### config.mk
export PLATFORM = asap7
export DESIGN_NAME = uart_tx_arbiter
export DESIGN_NICKNAME = d
export VERILOG_FILES = /design/src/rtl/uart_arb_pkg.sv /design/src/rtl/uart_tx_arbiter_rr_arbiter.sv /design/src/rtl/uart_tx_arbiter.sv
export SDC_FILE = /design/constraint.sdc
export NUM_CORES = 1
export LEC_CHECK = 0
export CAP_MARGIN = 20
export CORE_ASPECT_RATIO = 0.8
export CORE_UTILIZATION = 45
export CORNER = TC
export DETAILED_ROUTE_END_ITERATION = 12
export DONT_BUFFER_PORTS = 1
export MAX_ROUTING_LAYER = M5
export PLACE_DENSITY = 0.63
export SETUP_SLACK_MARGIN = 2.0
export SYNTH_ARGS = -nofsm -noshare
export SYNTH_HDL_FRONTEND = slang
export SYNTH_HIERARCHICAL = 1
export SYNTH_MINIMUM_KEEP_SIZE = 0
export SYNTH_SLANG_ARGS = --single-unit
### constraint.sdc
# times in ps, capacitances in fF
create_clock -name clk -period 320 [get_ports clk]
set_input_delay 64 -clock clk [delete_from_list [all_inputs] [get_ports clk]]
set_output_delay 64 -clock clk [all_outputs]
set_load 2 [all_outputs]
### src/rtl/uart_arb_pkg.sv
// Shared types and constants for the UART TX arbiter.
package uart_arb_pkg;

    localparam int unsigned IDX_W  = 3;
    localparam int unsigned BYTE_W = 8;
    localparam int unsigned WORD_W = 32;
    localparam int unsigned CNT_W  = 8;

    // UART configuration register bit positions
    localparam int unsigned CFG_ENABLE  = 0;
    localparam int unsigned CFG_RECV_IE = 1;
    localparam int unsigned CFG_SEND_IE = 2;

    typedef enum logic [1:0] {
        ST_INIT_DIV = 2'd0,
        ST_INIT_CFG = 2'd1,
        ST_IDLE     = 2'd2,
        ST_XFER     = 2'd3
    } state_e;

    // Assemble a UART configuration word from its individual controls.
    function automatic logic [WORD_W-1:0] cfg_word(input logic enable,
                                                   input logic recv_ie,
                                                   input logic send_ie);
        logic [WORD_W-1:0] w;
        w              = '0;
        w[CFG_ENABLE]  = enable;
        w[CFG_RECV_IE] = recv_ie;
        w[CFG_SEND_IE] = send_ie;
        return w;
    endfunction

endpackage

### src/rtl/uart_tx_arbiter_rr_arbiter.sv
// Combinational round-robin picker: first request strictly after ptr_i, with wrap.
module rr_arbiter
    import uart_arb_pkg::*;
#(
    parameter int unsigned NREQ = 4
) (
    input  logic [NREQ-1:0]  req_i,
    input  logic [IDX_W-1:0] ptr_i,
    output logic [NREQ-1:0]  gnt_o,
    output logic [IDX_W-1:0] idx_o,
    output logic             any_o
);

    logic found;

    // Search indices above the pointer first, then wrap to the low half.
    always_comb begin
        gnt_o = '0;
        idx_o = '0;
        found = 1'b0;
        for (int unsigned j = 0; j < NREQ; j++) begin
            if (!found && req_i[j] && (IDX_W'(j) > ptr_i)) begin
                found    = 1'b1;
                gnt_o[j] = 1'b1;
                idx_o    = IDX_W'(j);
            end
        end
        for (int unsigned j = 0; j < NREQ; j++) begin
            if (!found && req_i[j] && (IDX_W'(j) <= ptr_i)) begin
                found    = 1'b1;
                gnt_o[j] = 1'b1;
                idx_o    = IDX_W'(j);
            end
        end
        any_o = found;
    end

endmodule

### src/rtl/uart_tx_arbiter.sv
// Packet-granular round-robin arbiter feeding several byte streams into one UART TX FIFO.
// Initialises the UART divider and config registers after every reset.
// Optional feature: define UART_ARB_TIMEOUT_EN to revoke a grant whose owner stalls
// for TIMEOUT consecutive cycles.
module uart_tx_arbiter
    import uart_arb_pkg::*;
#(
    parameter int unsigned NREQ     = 4,
    parameter logic [31:0] DIV_INIT = 32'd104,
    parameter int unsigned TIMEOUT  = 255
) (
    input  logic                   clk,
    input  logic                   resetn,
    input  logic [NREQ-1:0]        req_valid,
    input  logic [BYTE_W*NREQ-1:0] req_data,
    input  logic [NREQ-1:0]        req_last,
    output logic [NREQ-1:0]        req_ready,
    output logic [IDX_W-1:0]       grant_id,
    output logic                   busy,
    output logic                   init_done,
    output logic [3:0]             reg_div_we,
    output logic [WORD_W-1:0]      reg_div_di,
    output logic                   reg_cfg_we,
    output logic [WORD_W-1:0]      reg_cfg_di,
    output logic                   reg_dat_we,
    output logic [WORD_W-1:0]      reg_dat_di,
    input  logic                   reg_dat_wait
);

    state_e             state_q, state_d;
    logic [IDX_W-1:0]   grant_q, grant_d;
    logic [IDX_W-1:0]   last_q,  last_d;
    logic [3:0]         div_we_q, div_we_d;
    logic [WORD_W-1:0]  div_di_q, div_di_d;
    logic               cfg_we_q, cfg_we_d;
    logic [WORD_W-1:0]  cfg_di_q, cfg_di_d;
    logic               init_done_q, init_done_d;

    logic               sel_valid;
    logic               sel_last;
    logic [BYTE_W-1:0]  sel_data;

    logic [NREQ-1:0]    arb_gnt_unused;
    logic [IDX_W-1:0]   arb_idx;
    logic               arb_any;

`ifdef UART_ARB_TIMEOUT_EN
    logic [CNT_W-1:0]   cnt_q, cnt_d;
`else
    logic [31:0]        unused_timeout;
    assign unused_timeout = 32'(TIMEOUT);
`endif

    rr_arbiter #(
        .NREQ (NREQ)
    ) u_rr (
        .req_i (req_valid),
        .ptr_i (last_q),
        .gnt_o (arb_gnt_unused),
        .idx_o (arb_idx),
        .any_o (arb_any)
    );

    // Select the current owner's stream signals.
    always_comb begin
        sel_valid = 1'b0;
        sel_last  = 1'b0;
        sel_data  = '0;
        for (int unsigned i = 0; i < NREQ; i++) begin
            if (grant_q == IDX_W'(i)) begin
                sel_valid = req_valid[i];
                sel_last  = req_last[i];
                sel_data  = req_data[i*BYTE_W +: BYTE_W];
            end
        end
    end

    // Data path towards the UART is a direct pass-through while transferring.
    assign busy       = (state_q == ST_XFER);
    assign reg_dat_we = busy & sel_valid;
    assign reg_dat_di = WORD_W'(sel_data);
    assign grant_id   = grant_q;
    assign init_done  = init_done_q;
    assign reg_div_we = div_we_q;
    assign reg_div_di = div_di_q;
    assign reg_cfg_we = cfg_we_q;
    assign reg_cfg_di = cfg_di_q;

    // Only the owner sees ready, and only while the FIFO has room.
    always_comb begin
        req_ready = '0;
        for (int unsigned i = 0; i < NREQ; i++) begin
            if (busy && !reg_dat_wait && (grant_q == IDX_W'(i))) begin
                req_ready[i] = 1'b1;
            end
        end
    end

    // Next-state and registered-output logic.
    always_comb begin
        state_d     = state_q;
        grant_d     = grant_q;
        last_d      = last_q;
        div_we_d    = '0;
        div_di_d    = '0;
        cfg_we_d    = 1'b0;
        cfg_di_d    = '0;
        init_done_d = init_done_q;
`ifdef UART_ARB_TIMEOUT_EN
        cnt_d       = '0;
`endif
        case (state_q)
            ST_INIT_DIV: begin
                div_we_d = 4'hF;
                div_di_d = DIV_INIT;
                state_d  = ST_INIT_CFG;
            end
            ST_INIT_CFG: begin
                cfg_we_d = 1'b1;
                cfg_di_d = cfg_word(1'b1, 1'b0, 1'b0);
                state_d  = ST_IDLE;
            end
            ST_IDLE: begin
                init_done_d = 1'b1;
                if (arb_any) begin
                    grant_d = arb_idx;
                    state_d = ST_XFER;
                end
            end
            ST_XFER: begin
                if (sel_valid && !reg_dat_wait && sel_last) begin
                    state_d = ST_IDLE;
                    last_d  = grant_q;
                end
`ifdef UART_ARB_TIMEOUT_EN
                if (sel_valid) begin
                    cnt_d = '0;
                end else if (cnt_q == CNT_W'(TIMEOUT - 1)) begin
                    state_d = ST_IDLE;
                    last_d  = grant_q;
                end else begin
                    cnt_d = cnt_q + CNT_W'(1);
                end
`endif
            end
            default: state_d = ST_INIT_DIV;
        endcase
    end

    // State and output registers with synchronous active-low reset.
    always_ff @(posedge clk) begin
        if (!resetn) begin
            state_q     <= ST_INIT_DIV;
            grant_q     <= '0;
            last_q      <= IDX_W'(NREQ - 1);
            div_we_q    <= '0;
            div_di_q    <= '0;
            cfg_we_q    <= 1'b0;
            cfg_di_q    <= '0;
            init_done_q <= 1'b0;
        end else begin
            state_q     <= state_d;
            grant_q     <= grant_d;
            last_q      <= last_d;
            div_we_q    <= div_we_d;
            div_di_q    <= div_di_d;
            cfg_we_q    <= cfg_we_d;
            cfg_di_q    <= cfg_di_d;
            init_done_q <= init_done_d;
        end
    end

`ifdef UART_ARB_TIMEOUT_EN
    // Stall counter for the current owner.
    always_ff @(posedge clk) begin
        if (!resetn) begin
            cnt_q <= '0;
        end else begin
            cnt_q <= cnt_d;
        end
    end
`endif

endmodule

==> results.ini, run 1 <==
[die]
io_pins=154
row_count=21
die_y_um=7.93
die-area_um2=74.6
core_area_um2=41.6
start_util=0.475
die_x_um=9.41

[detailed_routing]
drt_wl_total_um=430
drt_iter0_drc=91
drt-wirelength-per-cell_um=1.78
drcViolationCount=0
routed-wl-m3_um=144
wirelength_m2_um=140
dr.pass1.iters=2
via_per_inst=5.67
vias=1366
final_antenna_net_count=0
wl_m4_um=84

[critical_path]
ff2ff_setup_slack_ps=83
crit_arrival_ps=242
required_ps=256
critPathKind=reg -> out
crit_fanout=9
cp-end-kind=output pin
critPathLaunchType=flip-flop

[clock_tree]
htree_levels=1
clk_latency_ps=41
clockRootBuffer=BUFx2
hold_buffers=0
cts_inserted_buffers=3
cts_sinks=11
path_clk_slew_ps=21
cts_tree=built
clock_path_buffers=2

[placed_design]
post-place-ws_ps=49.7
port_buffers=0
dpl.hpwl_um=377
routabilityCongestion=0.519

[run_status]
status=finished, final reports clean

[sta]
fmax_ghz=3.27
fin_hold_ws_ps=21.2
min_period_over_period=0.956
drv_slew=0
relSlewSlack=0.576
timing.setup.tns_ps=0
fin_skew_ps=2.46
worst_slew_pin_slew_ps=136
setup_slack_ps=14.2
period_minus_slack_ps=306
finalHoldViolCount=0
rsz0062_at_grt=no
final-setup-viol-count=0

[global_routing]
track_usage=0.0838
gr-total-overflow=0
grt_max_degree=13
grt_pass1_vias=1358
grt_pass1_wl_um=615

[run]
cap_violations=0

[power_and_ir_drop]
powerDensity_nw_per_um2=7400
power_leakage_nw=11.7
peakVddDrop_uv=1570

[cells_and_area]
fin_nets=243
drive_above_1_share=0.206
antenna_cells=0
syn2layout_area_growth_pct=-7.96
final-seq-area_um2=3.22
multiInputGateArea_um2=8.54
fillers=239

[yosys]
postSynthCellCount=205
yosys_warnings=33
syn-cell-area_um2=19.8
avgSynthCellArea_um2=0.0965

[hold_path]
hold_path_class=in -> reg

[sequential cells by signal (all words and copies together), names as in the netlist]
register,cells
grant_id,3
init_done,1
reg_cfg_di,1
reg_div_we,1
state_q,2
last_q,3
[path summary, 6_finish.rpt]
| path | depth (start not counted) | from | endpoint |
|---|---|---|---|
| worst min register to register | 1 | last_q[2]$_SDFFE_PN0P_ | last_q[2]$_SDFFE_PN0P_ |
| worst max register to register | 6 | grant_id[0]$_SDFFE_PN0P_ | last_q[1]$_SDFFE_PN1P_ |
| worst max-delay path | 4 | grant_id[0]$_SDFFE_PN0P_ | reg_dat_di[0] |
| worst min-delay path | 1 | resetn | init_done$_SDFFE_PN0P_ |
[where the power goes]
part / switching (mW) / total [mW] / internal, mW
Combinational: 0.0390 / 0.0601 / 0.0211
Sequential: 0.00324 / 0.0480 / 0.0448
Clock: 0.0139 / 0.0265 / 0.0127
[final cells by class]
cell class	count	share of cell area
flip-flops and latches	11	0.177
clock buffers	4	0.0160
repair buffers	3	0.0176
multi-input cells	77	0.469
tie cells	85	0.204
inverters	19	0.0488
well taps	42	0.0673
[layout by cell type (no fill, tap or decap), drive strengths merged]
master / n
OA21: 7
AND3: 5
AND2: 14
AO211: 1
AO221: 8
AOI22: 2
OA211: 5
OR3: 3
OA31: 1
AO32: 8
TIELO: 85
AO21: 8
INV: 19
NOR2: 2
BUF: 7
AND4: 1
AO22: 1
NAND2: 4
OR4: 2
NOR3: 3
OR5: 2
DFFHQN: 11
[worst max-delay path, stage by stage, from the launching register on]
cell and delay, ps:
DFFHQNx2 76, BUFx6f 27, AND3x2 26, AO32x1 33
AO221x1 37
[per-layer routing]
metal,track usage,part of all wire,vias to the layer above
M1,-,-,506
M2,0.125,0.33,607
M7,-,0,-
M4,0.0486,0.20,77
M6,-,0,0
M5,0.0492,0.14,0
M3,0.0998,0.33,176
[stage by stage]
stage / area [um^2] / cells / utilization / total power [mW]
finish: 18.2 / 241 / 0.437 / 0.135
global route: 18.2 / 241 / 0.437 / 0.140
CTS: 17.9 / 239 / 0.431 / 0.133
detailed placement: 17.7 / 235 / 0.424 / 0.108
global placement: 17.7 / 235 / 0.424 / 0.107
floorplan: 23.4 / 288 / - / 0.125
[repair_timing]
| action | CTS | global route |
|---|---|---|
| setup buffers | 0 | 2 |
| resized for setup | 0 | 3 |
| pin swaps | 0 | 0 |
| endpoints found under the setup margin | 3 | 8 |
Power figures use the tool's default switching activity.
==> run 2, diff against run 1 <==
CORE_UTILIZATION = 50   (was 45)
PLACE_DENSITY = 0.69   (was 0.63)
==> run 2 against run 1 <==
Against the previous run:
- first-iteration DRC count is 48% lower
- count of clock-buffer cells in the layout unchanged
- maximum frequency is 1.3% lower
- largest power group unchanged
==> results.ini, run 2 (synthesis gave the netlist of run 1 again) <==
[cells_and_area]
stdcell_area_um2=18.0
drive_above_1_share=0.202
layout_commonest_cell=TIELOx1
fillers=226
final-seq-area_um2=3.22
final_cell_mix=TIELOx1 (85), INVx1 (17), AND2x2 (13)
syn2layout_area_growth_pct=-8.99
antenna_cells=0
multiInputGateArea_um2=8.54
fin_nets=242

[detailed_routing]
vias=1406
via_per_inst=5.91
final_antenna_net_count=0
routed-wl-m3_um=158
wl_m4_um=98
drt_iter0_drc=47
drt-wirelength-per-cell_um=1.83
wirelength_m2_um=128
drt_wl_total_um=435
dr.pass1.iters=4
drcViolationCount=0

[power_and_ir_drop]
power_leakage_nw=11.4
peakVddDrop_uv=1890
powerDensity_nw_per_um2=7420

[critical_path]
cp-end-kind=output pin
crit_arrival_ps=246
critical-path-max-stage-delay_ps=75
critPathLaunchType=flip-flop
worst-path-buf-inv=1
critPathSlowestCell=DFFHQNx2
required_ps=256
critPathKind=reg -> out
r2r-end=last_q[0]$_SDFFE_PN1P_
r2r_cells=6
reg2reg_from=grant_id[0]$_SDFFE_PN0P_
cp_top_family=flip-flops
ff2ff_setup_slack_ps=80
crit_chain=BUFx3, AND3x2, AO32x1, AO221x1
crit_fanout=9

[global_routing]
gr-total-overflow=0
track_usage=0.0908
grt_pass1_wl_um=622
grt_pass1_vias=1384
grt_max_degree=13

[clock_tree]
cts_tree=built
path_clk_slew_ps=21
htree_levels=1
cts_inserted_buffers=3
clk_latency_ps=40
clockRootBuffer=BUFx2
hold_buffers=0
clock_path_buffers=2
cts_sinks=11

[sta]
final-setup-viol-count=0
fmax_ghz=3.23
worst_slew_pin_slew_ps=134
relSlewSlack=0.581
rsz0062_at_grt=no
drv_slew=0
timing.setup.tns_ps=0
finalHoldViolCount=0
min_period_over_period=0.969
period_minus_slack_ps=310
fin_skew_ps=2.14

[die]
die_x_um=9.03
core_area_um2=37.6
die_y_um=7.63
die-area_um2=68.9
start_util=0.526
io_pins=154
row_count=20

[placed_design]
dpl.hpwl_um=386
port_buffers=0
routabilityCongestion=0.536
post_dp_cell_area_um2=17.6

[run_status]
status=finished, final reports clean

[run]
cap_violations=0

[hold_path]
hold_path_end=init_done$_SDFFE_PN0P_
min_path_cells=1
hold_path_class=in -> reg
hold_path_startpoint=resetn

-- run 2: cell count changes in the layout (fill, tap and decap cells not counted), sizes merged --
cell,previous run,this run
BUF,7,6
-- run 2: worst max path at each step --
stage          cells past startpoint            end                      from  slack (ps)
2_1_floorplan                      4  reg_dat_di[0]  grant_id[0]$_SDFFE_PN0P_          56
3_3_place_gp                       4  reg_dat_di[4]  grant_id[0]$_SDFFE_PN0P_          41
3_5_place_dp                       4  reg_dat_di[7]  grant_id[0]$_SDFFE_PN0P_          38
4_1_cts                            4  reg_dat_di[5]  grant_id[0]$_SDFFE_PN0P_           6
5_1_grt                            4  reg_dat_di[0]  grant_id[0]$_SDFFE_PN0P_           3
6_report                           4  reg_dat_di[3]  grant_id[0]$_SDFFE_PN0P_          10
-- run 2: final cells by class --
type                    count  share of cell area
multi-input cells          77               0.474
tie cells                  85               0.206
flip-flops and latches     11               0.179
well taps                  40              0.0648
inverters                  19              0.0494
clock buffers               4              0.0162
repair buffers              2             0.00972
-- run 2: metal layers --
layer | vias up | part of all wire | GRT usage
M4 | 75 | 0.23 | 0.0570
M3 | 197 | 0.36 | 0.119
M6 | 0 | 0 | -
M7 | - | 0 | -
M2 | 630 | 0.29 | 0.130
M5 | 0 | 0.11 | 0.0431
M1 | 504 | - | -
-- run 2: report_power, final --
part           leakage (nW)  total [mW]  switching (mW)  internal, mW
combinational          8.59      0.0594          0.0390        0.0204
clock                 0.273      0.0261          0.0134        0.0127
sequential             2.50      0.0481         0.00328        0.0448
-- run 2: stage by stage --
step / util / setup WS [ps] / total power [mW] / instances / hold slack [ps]
5_1_grt: 0.479 / 3.30 / 0.139 / 238 / 20.3
3_3_place_gp: 0.468 / 41.0 / 0.108 / 233 / 53.6
4_1_cts: 0.478 / 5.83 / 0.133 / 238 / 22.1
2_1_floorplan: - / 56.2 / 0.125 / 288 / 52.0
3_5_place_dp: 0.468 / 37.6 / 0.108 / 233 / 54.3
6_report: 0.479 / 10.0 / 0.134 / 238 / 22.6
-- run 2: timing repair --
item	4_1_cts	5_1_grt
setup buffers	1	0
gates resized for setup	1	1
gates cloned	0	0
endpoints found under the setup margin	5	5
